`src/rtl/mem_ctrl_pkg.sv`:
```
// Shared types and widths for the memory access arbiter.
package mem_ctrl_pkg;

    localparam int unsigned ADDR_W = 32;
    localparam int unsigned DATA_W = 32;

    typedef enum logic [2:0] {
        StIdle,
        StLookup,
        StRamRd,
        StFill,
        StRamWr,
        StUpdate,
        StDone
    } state_e;

    // States that wait on a downstream response and are covered by the timeout.
    function automatic logic is_wait(input state_e s);
        return s inside {StLookup, StRamRd, StFill, StRamWr, StUpdate};
    endfunction

endpackage

```
`src/rtl/mem_access_arbiter_if.sv`:
```
// Requester, cache and RAM signals of the memory access arbiter.
interface mem_access_arbiter_if;
    import mem_ctrl_pkg::*;

    logic              req_0, req_1, we_0, we_1;
    logic [ADDR_W-1:0] addr_0, addr_1;
    logic [DATA_W-1:0] wdata_0, wdata_1;
    logic              gnt_0, gnt_1, done_0, done_1, err;
    logic [DATA_W-1:0] rdata;

    logic              cache_req, cache_we, cache_response, cache_hit;
    logic [ADDR_W-1:0] cache_addr;
    logic [DATA_W-1:0] cache_wdata, cache_rdata;

    logic              ram_req, ram_we, ram_response;
    logic [ADDR_W-1:0] ram_addr;
    logic [DATA_W-1:0] ram_wdata, ram_rdata;

    // Arbiter side.
    modport slave (
        input  req_0, req_1, we_0, we_1, addr_0, addr_1, wdata_0, wdata_1,
        output gnt_0, gnt_1, done_0, done_1, err, rdata,
        output cache_req, cache_we, cache_addr, cache_wdata,
        input  cache_response, cache_hit, cache_rdata,
        output ram_req, ram_we, ram_addr, ram_wdata,
        input  ram_response, ram_rdata
    );

    // Requesters plus cache/RAM side.
    modport master (
        output req_0, req_1, we_0, we_1, addr_0, addr_1, wdata_0, wdata_1,
        input  gnt_0, gnt_1, done_0, done_1, err, rdata,
        input  cache_req, cache_we, cache_addr, cache_wdata,
        output cache_response, cache_hit, cache_rdata,
        input  ram_req, ram_we, ram_addr, ram_wdata,
        output ram_response, ram_rdata
    );

endinterface

```
`src/rtl/rr_arbiter2.sv`:
```
// Two-port round-robin arbiter; last_grant only moves when a grant is taken.
module rr_arbiter2 (
    input  logic       i_clk,
    input  logic       i_rst,
    input  logic [1:0] i_req,
    input  logic       i_advance,
    output logic [1:0] o_gnt
);

    logic r_last_grant;

    // One-hot grant: a lone request wins, a tie goes to the port not served last.
    always_comb begin
        o_gnt = 2'b00;
        unique case (i_req)
            2'b01:   o_gnt = 2'b01;
            2'b10:   o_gnt = 2'b10;
            2'b11:   o_gnt = r_last_grant ? 2'b01 : 2'b10;
            default: o_gnt = 2'b00;
        endcase
    end

    // Remember which port was captured; port 1 after reset so port 0 wins the first tie.
    always_ff @(posedge i_clk) begin
        if (i_rst) begin
            r_last_grant <= 1'b1;
        end else if (i_advance && (|i_req)) begin
            r_last_grant <= o_gnt[1];
        end
    end

endmodule

```
`src/rtl/mem_access_arbiter.sv`:
```
// Round-robin request arbiter and cache/RAM access sequencer.
module mem_access_arbiter
    import mem_ctrl_pkg::*;
#(
    parameter int unsigned TIMEOUT = 64
) (
    input  logic                i_clk,
    input  logic                i_rst,
    mem_access_arbiter_if.slave io_bus
);

    localparam int unsigned CntW = $clog2(TIMEOUT);

    state_e            r_state, w_state_nxt;
    logic              r_port, w_port_nxt;
    logic              r_we, w_we_nxt;
    logic [ADDR_W-1:0] r_addr, w_addr_nxt;
    logic [DATA_W-1:0] r_wdata, w_wdata_nxt;
    logic [DATA_W-1:0] r_rdata, w_rdata_nxt;
    logic              r_err, w_err_nxt;
    logic              r_gnt, w_gnt_nxt;
    logic [CntW-1:0]   r_cnt, w_cnt_nxt;

    logic [1:0]        w_req, w_arb_gnt;
    logic              w_advance, w_sel, w_timeout;

    assign w_req     = {io_bus.req_1, io_bus.req_0};
    assign w_sel     = w_arb_gnt[1];
    assign w_timeout = (r_cnt == CntW'(TIMEOUT - 1));

    rr_arbiter2 u_arb (
        .i_clk     (i_clk),
        .i_rst     (i_rst),
        .i_req     (w_req),
        .i_advance (w_advance),
        .o_gnt     (w_arb_gnt)
    );

    // Next-state: capture a request in IDLE, then step through the downstream accesses.
    always_comb begin
        w_state_nxt = r_state;
        w_port_nxt  = r_port;
        w_we_nxt    = r_we;
        w_addr_nxt  = r_addr;
        w_wdata_nxt = r_wdata;
        w_rdata_nxt = r_rdata;
        w_err_nxt   = r_err;
        w_gnt_nxt   = 1'b0;
        w_advance   = 1'b0;
        w_cnt_nxt   = '0;
        unique case (r_state)
            StIdle: begin
                if (|w_req) begin
                    w_advance   = 1'b1;
                    w_gnt_nxt   = 1'b1;
                    w_port_nxt  = w_sel;
                    w_we_nxt    = w_sel ? io_bus.we_1    : io_bus.we_0;
                    w_addr_nxt  = w_sel ? io_bus.addr_1  : io_bus.addr_0;
                    w_wdata_nxt = w_sel ? io_bus.wdata_1 : io_bus.wdata_0;
                    w_rdata_nxt = '0;
                    w_err_nxt   = 1'b0;
                    w_state_nxt = w_we_nxt ? StRamWr : StLookup;
                end
            end
            StLookup: begin
                if (io_bus.cache_response) begin
                    if (io_bus.cache_hit) begin
                        w_rdata_nxt = io_bus.cache_rdata;
                        w_state_nxt = StDone;
                    end else begin
                        w_state_nxt = StRamRd;
                    end
                end
            end
            StRamRd: begin
                if (io_bus.ram_response) begin
                    w_rdata_nxt = io_bus.ram_rdata;
                    w_state_nxt = StFill;
                end
            end
            StFill:   if (io_bus.cache_response) w_state_nxt = StDone;
            StRamWr:  if (io_bus.ram_response)   w_state_nxt = StUpdate;
            StUpdate: if (io_bus.cache_response) w_state_nxt = StDone;
            StDone:   w_state_nxt = StIdle;
            default:  w_state_nxt = StIdle;
        endcase

        // Still waiting: count, or abort once the budget is spent. A response wins over expiry.
        if (is_wait(r_state) && (w_state_nxt == r_state)) begin
            if (w_timeout) begin
                w_err_nxt   = 1'b1;
                w_rdata_nxt = '0;
                w_state_nxt = StDone;
            end else begin
                w_cnt_nxt = r_cnt + 1'b1;
            end
        end
    end

    // State and transaction registers, cleared by synchronous reset.
    always_ff @(posedge i_clk) begin
        if (i_rst) begin
            r_state <= StIdle;
            r_port  <= 1'b0;
            r_we    <= 1'b0;
            r_addr  <= '0;
            r_wdata <= '0;
            r_rdata <= '0;
            r_err   <= 1'b0;
            r_gnt   <= 1'b0;
            r_cnt   <= '0;
        end else begin
            r_state <= w_state_nxt;
            r_port  <= w_port_nxt;
            r_we    <= w_we_nxt;
            r_addr  <= w_addr_nxt;
            r_wdata <= w_wdata_nxt;
            r_rdata <= w_rdata_nxt;
            r_err   <= w_err_nxt;
            r_gnt   <= w_gnt_nxt;
            r_cnt   <= w_cnt_nxt;
        end
    end

    logic w_done, w_cache_req, w_ram_req;
    assign w_done      = (r_state == StDone);
    assign w_cache_req = r_state inside {StLookup, StFill, StUpdate};
    assign w_ram_req   = r_state inside {StRamRd, StRamWr};

    assign io_bus.gnt_0       = r_gnt & ~r_port;
    assign io_bus.gnt_1       = r_gnt & r_port;
    assign io_bus.done_0      = w_done & ~r_port;
    assign io_bus.done_1      = w_done & r_port;
    assign io_bus.rdata       = w_done ? r_rdata : '0;
    assign io_bus.err         = w_done & r_err;

    assign io_bus.cache_req   = w_cache_req;
    assign io_bus.cache_we    = r_state inside {StFill, StUpdate};
    assign io_bus.cache_addr  = w_cache_req ? r_addr : '0;
    assign io_bus.cache_wdata = (r_state == StFill)   ? r_rdata :
                                (r_state == StUpdate) ? r_wdata : '0;

    assign io_bus.ram_req     = w_ram_req;
    assign io_bus.ram_we      = (r_state == StRamWr);
    assign io_bus.ram_addr    = w_ram_req ? r_addr : '0;
    assign io_bus.ram_wdata   = (r_state == StRamWr) ? r_wdata : '0;

endmodule

```
`src/flat_wrapper.sv`:
```
// flat-port wrapper written by rule: the top's interface ports become plain ports
module mem_access_arbiter_flat import mem_ctrl_pkg::*;
#(
    parameter int unsigned TIMEOUT = 64
)
  (i_clk, i_rst, io_bus_req_0, io_bus_req_1, io_bus_we_0, io_bus_we_1, io_bus_addr_0, io_bus_addr_1, io_bus_wdata_0, io_bus_wdata_1, io_bus_gnt_0, io_bus_gnt_1, io_bus_done_0, io_bus_done_1, io_bus_err, io_bus_rdata, io_bus_cache_req, io_bus_cache_we, io_bus_cache_addr, io_bus_cache_wdata, io_bus_cache_response, io_bus_cache_hit, io_bus_cache_rdata, io_bus_ram_req, io_bus_ram_we, io_bus_ram_addr, io_bus_ram_wdata, io_bus_ram_response, io_bus_ram_rdata);
  mem_access_arbiter_if io_bus_i ();
  input  logic i_clk;
  input  logic i_rst;
  input wire logic [$bits(io_bus_i.req_0)-1:0] io_bus_req_0;
  input wire logic [$bits(io_bus_i.req_1)-1:0] io_bus_req_1;
  input wire logic [$bits(io_bus_i.we_0)-1:0] io_bus_we_0;
  input wire logic [$bits(io_bus_i.we_1)-1:0] io_bus_we_1;
  input wire logic [$bits(io_bus_i.addr_0)-1:0] io_bus_addr_0;
  input wire logic [$bits(io_bus_i.addr_1)-1:0] io_bus_addr_1;
  input wire logic [$bits(io_bus_i.wdata_0)-1:0] io_bus_wdata_0;
  input wire logic [$bits(io_bus_i.wdata_1)-1:0] io_bus_wdata_1;
  output wire logic [$bits(io_bus_i.gnt_0)-1:0] io_bus_gnt_0;
  output wire logic [$bits(io_bus_i.gnt_1)-1:0] io_bus_gnt_1;
  output wire logic [$bits(io_bus_i.done_0)-1:0] io_bus_done_0;
  output wire logic [$bits(io_bus_i.done_1)-1:0] io_bus_done_1;
  output wire logic [$bits(io_bus_i.err)-1:0] io_bus_err;
  output wire logic [$bits(io_bus_i.rdata)-1:0] io_bus_rdata;
  output wire logic [$bits(io_bus_i.cache_req)-1:0] io_bus_cache_req;
  output wire logic [$bits(io_bus_i.cache_we)-1:0] io_bus_cache_we;
  output wire logic [$bits(io_bus_i.cache_addr)-1:0] io_bus_cache_addr;
  output wire logic [$bits(io_bus_i.cache_wdata)-1:0] io_bus_cache_wdata;
  input wire logic [$bits(io_bus_i.cache_response)-1:0] io_bus_cache_response;
  input wire logic [$bits(io_bus_i.cache_hit)-1:0] io_bus_cache_hit;
  input wire logic [$bits(io_bus_i.cache_rdata)-1:0] io_bus_cache_rdata;
  output wire logic [$bits(io_bus_i.ram_req)-1:0] io_bus_ram_req;
  output wire logic [$bits(io_bus_i.ram_we)-1:0] io_bus_ram_we;
  output wire logic [$bits(io_bus_i.ram_addr)-1:0] io_bus_ram_addr;
  output wire logic [$bits(io_bus_i.ram_wdata)-1:0] io_bus_ram_wdata;
  input wire logic [$bits(io_bus_i.ram_response)-1:0] io_bus_ram_response;
  input wire logic [$bits(io_bus_i.ram_rdata)-1:0] io_bus_ram_rdata;
  assign io_bus_i.req_0 = io_bus_req_0;
  assign io_bus_i.req_1 = io_bus_req_1;
  assign io_bus_i.we_0 = io_bus_we_0;
  assign io_bus_i.we_1 = io_bus_we_1;
  assign io_bus_i.addr_0 = io_bus_addr_0;
  assign io_bus_i.addr_1 = io_bus_addr_1;
  assign io_bus_i.wdata_0 = io_bus_wdata_0;
  assign io_bus_i.wdata_1 = io_bus_wdata_1;
  assign io_bus_gnt_0 = io_bus_i.gnt_0;
  assign io_bus_gnt_1 = io_bus_i.gnt_1;
  assign io_bus_done_0 = io_bus_i.done_0;
  assign io_bus_done_1 = io_bus_i.done_1;
  assign io_bus_err = io_bus_i.err;
  assign io_bus_rdata = io_bus_i.rdata;
  assign io_bus_cache_req = io_bus_i.cache_req;
  assign io_bus_cache_we = io_bus_i.cache_we;
  assign io_bus_cache_addr = io_bus_i.cache_addr;
  assign io_bus_cache_wdata = io_bus_i.cache_wdata;
  assign io_bus_i.cache_response = io_bus_cache_response;
  assign io_bus_i.cache_hit = io_bus_cache_hit;
  assign io_bus_i.cache_rdata = io_bus_cache_rdata;
  assign io_bus_ram_req = io_bus_i.ram_req;
  assign io_bus_ram_we = io_bus_i.ram_we;
  assign io_bus_ram_addr = io_bus_i.ram_addr;
  assign io_bus_ram_wdata = io_bus_i.ram_wdata;
  assign io_bus_i.ram_response = io_bus_ram_response;
  assign io_bus_i.ram_rdata = io_bus_ram_rdata;
  mem_access_arbiter #(.TIMEOUT(TIMEOUT)) u_core (.i_clk(i_clk), .i_rst(i_rst), .io_bus(io_bus_i));
endmodule
```
`config.mk`:
```
export PLATFORM = ihp-sg13g2
export DESIGN_NAME = mem_access_arbiter_flat
export DESIGN_NICKNAME = d
export VERILOG_FILES = /design/src/rtl/mem_ctrl_pkg.sv /design/src/rtl/mem_access_arbiter_if.sv /design/src/rtl/rr_arbiter2.sv /design/src/rtl/mem_access_arbiter.sv /design/src/flat_wrapper.sv
export SDC_FILE = /design/constraint.sdc
export NUM_CORES = 1
export LEC_CHECK = 0
export BUFFER_PORTS_ARGS = -buffer_cell sg13g2_buf_2
export CORE_MARGIN = 35
export CORE_UTILIZATION = 51
export CTS_CLUSTER_DIAMETER = 50
export DETAILED_ROUTE_END_ITERATION = 10
export PLACE_DENSITY = 0.89
export REMOVE_ABC_BUFFERS = 1
export SLEW_MARGIN = 20
export SYNTH_ARGS = -nofsm -noshare
export SYNTH_HDL_FRONTEND = slang
export SYNTH_SLANG_ARGS = --single-unit
```
`constraint.sdc`:
```
create_clock -name i_clk -period 3.6 [get_ports i_clk]
set_input_delay 0.54 -clock i_clk [delete_from_list [all_inputs] [get_ports i_clk]]
set_output_delay 0.54 -clock i_clk [all_outputs]
set_load 0.01 [all_outputs]
```
### Yosys cells after proc, flatten, opt, wreduce, memory -nomap -nowiden

Index checks and enable logic that the tools add are counted.

| word-level totals | value |
|---|---|
| register bits after elaboration | 109 |
| input port bits | 201 |
| output and inout port bits | 169 |
| word-level logic and storage cells | 73 |

| cells by class | value |
|---|---|
| add/subtract/negate cells | 1 |
| equality and inequality tests | 11 |
| multiplexer cells | 34 |
| bitwise operators | 7 |
| reduce and logical (&&, ||, !) cells | 11 |

Operators by type and width:

| operator | number |
|---|---|
| 32-bit 2-to-1 mux | 14 |
| 32-bit one-hot mux with 3 select lines | 1 |
| 3-bit 2-to-1 mux | 9 |
| 3-bit one-hot mux with 5 select lines | 1 |
| 3-bit == test (second input constant) | 3 |
| 1-bit 2-to-1 mux | 7 |
| 6-bit by 1-bit adder with 6-bit output (second input constant) | 1 |
| 3-bit by 2-bit == test with 1-bit output (second input constant) | 2 |
| 6-bit == test (second input constant) | 1 |
| 2-bit one-hot mux with 3 select lines | 1 |
| 1-bit bitwise AND | 5 |
| 5-bit nonzero test | 1 |
| 2-bit == test (second input constant) | 2 |
| 2-bit nonzero test | 2 |
| 2-bit OR reduction | 2 |
| 3-bit by 1-bit == test with 1-bit output (second input constant) | 1 |
| 3-bit == test | 1 |
| 3-bit zero test | 1 |
| 3-bit nonzero test | 1 |
| 3-bit OR reduction | 1 |
| 2-bit by 1-bit == test with 1-bit output (second input constant) | 1 |
| 1-bit logical AND | 2 |
| 2-bit 2-to-1 mux | 1 |
| 1-bit inverter | 2 |
| 2-bit AND reduction | 1 |

### Depth between registers and ports, before layout

| logic depth | value |
|---|---|
| word-level depth | 10 |
| depth in mapped cells | 8 |
| gate-level depth less buffers | 4 |

### Hierarchy

Synthesis repeated with hierarchy kept, for this count alone.

| second synthesis, totals | value |
|---|---|
| cells, all modules | 850 |
| area, all modules | 13200.9 um2 |

By module, submodules not included:

| module | instances | cells an instance | area an instance (um2) | seq. area each (um2) |
|---|---|---|---|---|
| mem_access_arbiter | 1 | 841 | 13077.6 | 5290.8 |
| rr_arbiter2 | 1 | 9 | 123.4 | 49.0 |

### Worst setup path after synthesis

No wires, ideal clock.

| path | value |
|---|---|
| path type | flip-flop to output port |
| start | register u_core.r_state[1] |
| end | output io_bus_cache_wdata[10] |
| arrival | 0.955 ns |
| data required time | 3.060 ns |
| slack | 2.105 ns |
| cell stages (with the launch flop) | 9 |
| path buffers | 4 |
| cells stage by stage | dfrbpq_1 > buf_16 > buf_16 > nor2b_1 > and2_1 > buf_1 > buf_1 > a22oi_1 > inv_1 |

| on the way | value |
|---|---|
| word-level cells in the longest chain between the ends | 3 |
| elaborated cells on any way between the ends | 4 |
| those cells by class | eq/ne: 2; mux: 2 |

Ends and longest elaborated chain:

| item | RTL line | source |
|---|---|---|
| start: declaration | mem_access_arbiter.sv:14 | `state_e r_state, w_state_nxt;` |
| start signal: assignment | mem_access_arbiter.sv:103 | `r_state <= StIdle;` |
| start signal: assignment | mem_access_arbiter.sv:113 | `r_state <= w_state_nxt;` |
| 3-bit == test | mem_access_arbiter.sv:141 | `(r_state == StUpdate) ? r_wdata : '0;` |
| 32-bit 2-to-1 mux | mem_access_arbiter.sv:141 |  |
| 32-bit 2-to-1 mux * | mem_access_arbiter.sv:140 | `assign io_bus.cache_wdata = (r_state == StFill) ? r_rdata :` |
| end: declaration | flat_wrapper.sv:27 | `output wire logic [$bits(io_bus_i.cache_wdata)-1:0] io_bus_cache_wdata;` |

Mark *: on every way between the ends. The rest lies on a longest branch, timed or not.

### Final worst setup path

| path | value |
|---|---|
| start | register u_core.r_state[1] |
| end | output io_bus_ram_addr[19] |

| on the way | value |
|---|---|
| word-level cells in the longest chain between the ends | 3 |
| elaborated cells on any way between the ends | 4 |
| those cells by class | eq/ne: 2; mux: 1; reduce/logical: 1 |

Ends and longest elaborated chain:

| item | RTL line | source |
|---|---|---|
| 3-bit by 2-bit == test with 1-bit output / 3-bit == test (equally long branches) | mem_access_arbiter.sv:128 | `assign w_ram_req = r_state inside {StRamRd, StRamWr};` |
| 2-bit nonzero test * | mem_access_arbiter.sv:128 |  |
| 32-bit 2-to-1 mux * | mem_access_arbiter.sv:145 | `assign io_bus.ram_addr = w_ram_req ? r_addr : '0;` |
| end: declaration | flat_wrapper.sv:33 | `output wire logic [$bits(io_bus_i.ram_addr)-1:0] io_bus_ram_addr;` |

Marked as above.

==> run metrics <==
Yosys warning count=1; Mapped Cells=977; compound-cell area share of the yosys netlist=14.1%; Crit Path Category=reg -> out; initial drt markers=466; Syn-to-layout area delta=35.8%; global-route wire length before repair=66200 µm; post-synthesis mux area share=0%; failing checks=fanout limit; vias in the first global route=8394; R2R cell count=8; xor and xnor fraction of the mapped netlist area=0.541%; CP arrival=1.76 ns; row count=42; most common cell after layout, fill and taps aside=buf_2; post-detail-place hpwl=40300 µm; max-fanout violation count=1; element type at the critical path end=output port; Peak VDD IR=0.00869 V; CTS tree=built; Hold Crit Depth=2; Worst-path clk slew=0.03 ns; share of layout cells above drive strength 1=26.2%; Die X=232 µm; clock root buffer=buf_8; synth unique cells=31; Setup TNS Final=0 ns; CTS Hold Bufs=0; Max-Cap Viols=0; Place WS=1.57 ns; utilization after layout=70.9%; crit path time final=2.30 ns; post-CTS resize count=0; area of the core=0.0257 mm²; register area share after synthesis=39.8%; Hold EP=u_core.r_err$_SDFF_PP0_; R2R Setup Slk=1.71 ns; Ant. Diodes=0; CP Launch Type=flop; Boundary Pins=370; Die H=232 µm; WL Metal4=1820 µm; top_reg_cell synth=dfrbpq_1; Reg-to-Reg Start=u_core.r_state[0]$_SDFF_PP0_; worst-path cell chain=buf_1, xnor2_1, nor2_1, buf_1, buf_1, and2_1, buf_2; largest net degree at the start of global routing=17; GP Congestion=0.644; Hold Crit Class=reg -> reg; WL Metal2=25000 µm; Setup Buffers After CTS=0; PnR worst setup slack=1.30 ns; final std cells w/o fill=1498; Hold Crit Start=u_core.r_err$_SDFF_PP0_; Cell Pwr Density=261 mW/mm²; P_leak=569 nW; antenna viol nets, final=0; PortBufs=369; vias=8590; initial antenna violation count=0; Critical path buffers and inverters=4; clock buffer depth=2; Clock Sink Count=109; drc violations=0; Placed Instances=1478; Synth Cell Area=0.0134 mm²; CP max stage delay=0.30 ns; H-tree Lvls=4; first drt pass iteration count=5; Total GRT Usage=11.0%; commonest non-fill, non-tap cells in the layout=buf_2 (370), and2_1 (135), buf_1 (133); Fin Clk Skew=0.00410 ns; largest family of logic cells by synthesized area=simple AND/OR/NAND/NOR gates; final wirelength=46900 µm; run status=finished with violations; die area=0.0539 mm²; Hold Fails Final Rpt=0; Routed WL per cell=31.3 µm; Top delay family on crit path=buffers and inverters; DR vias/cell=5.73; hold_ws=0.301 ns; Crit-path slowest cell=nor2_1; worst skew pair latency=0.30 ns; grt total ovfl=0; Num CTS Buffers=17; Tapcells=0; Worst slew margin=84.3%; most used cell, CP=buf_1; simple-gate share of the synthesized area=33.2%; RSZ-0062 raised after global routing=false; Slew Limit Fails=0; synthesized area per cell=13.7 µm²; initial core utilization=52.2%; CP max FO=8; post-synthesis register bit count=109; actual slew at the worst max-slew pin=0.394 ns; Metal3 WL=20100 µm; Fmax=0.436 GHz; worst path required time=3.06 ns; Nets=1698; Final setup viols=0; R2R Path End=u_core.r_wdata[22]$_SDFFE_PP0P_; crit share post-route=63.8%
per-stage QoR:
stage	power, mW	cell area, µm²
detailed placement	3.72	17400
CTS	4.75	18200
floorplan	3.06	13100
global placement	3.68	17400
global route	4.97	18200
finish	4.75	18200
flip-flops by register name, indices dropped and copies added, names as in the netlist:
register                   cells
u_core.r_wdata                32
u_core.r_cnt                   6
u_core.r_err                   1
u_core.u_arb.r_last_grant      1
u_core.r_port                  1
u_core.r_addr                 32
u_core.r_gnt                   1
u_core.r_state                 3
u_core.r_rdata                32
worst min-delay path: stages, from the launching register on:
cell and delay, ns:
dfrbpq_1 0.18, nand2_1 0.03, a21oi_1 0.05
per-layer routing:
metal / GRT usage [%] / share of wire (%) / vias up
Metal1: - / - / 4349
Metal4: 0.449 / 3.9 / 5
Metal5: 0 / 0.051 / -
Metal3: 16.9 / 43 / 254
Metal2: 27.7 / 53 / 3982
synth_stat cells, types with 2 or more instances:
cell	number	share of area, %
buf_16	2	0.68
nand4_1	3	0.24
and2_1	135	9.1
dfrbpq_1	109	40
nor3_1	132	8.9
or4_1	2	0.22
xnor2_1	3	0.32
and3_1	68	6.4
o21ai_1	5	0.34
buf_2	23	1.6
a22oi_1	65	5.3
xor2_1	2	0.22
nand2_1	5	0.27
buf_4	4	0.43
inv_1	101	4.1
a221oi_1	33	3.6
or2_1	2	0.14
nor2_1	75	4.1
buf_8	8	1.4
nor3_2	2	0.24
a21oi_1	73	4.9
nor2b_1	7	0.47
nand3_1	38	2.6
buf_1	73	4.0
area by class of cell:
cell class | instances | area [µm²]
sequential | 109 | 5340
clock inverter | 3 | 16.3
multi-input combinational | 655 | 6420
clock buffer | 17 | 749
fill | 1313 | 7470
inverter | 102 | 568
timing repair buffer | 503 | 4320
tie | 109 | 791
report_power, final:
group	internal (mW)	switching [mW]	total (mW)
registers	2.10	0.185	2.28
clock network	0.668	0.345	1.01
logic	0.567	0.889	1.46
cells by family (layout without fill, tap and decap cells):
kind of cell,count (synthesis),in the layout
AOI/OAI and AO/OA,176,176
buffers and inverters,212,625
xor gates and xnor gates,5,5
other,1,109
DFF,109,109
and+or+nand+nor,474,474
worst max-delay path by stage:
stage,start,to,cells past startpoint
floorplan,io_bus_req_0,u_core.r_state[0]$_SDFF_PP0_,4
global placement,io_bus_req_1,u_core.r_rdata[17]$_SDFF_PP0_,9
CTS,u_core.r_state[1]$_SDFF_PP0_,io_bus_ram_addr[19],7
finish,u_core.r_state[1]$_SDFF_PP0_,io_bus_ram_addr[19],7
global route,u_core.r_state[1]$_SDFF_PP0_,io_bus_ram_wdata[8],8
detailed placement,io_bus_req_1,u_core.r_rdata[30]$_SDFF_PP0_,9
Power figures use the tool's default switching activity.
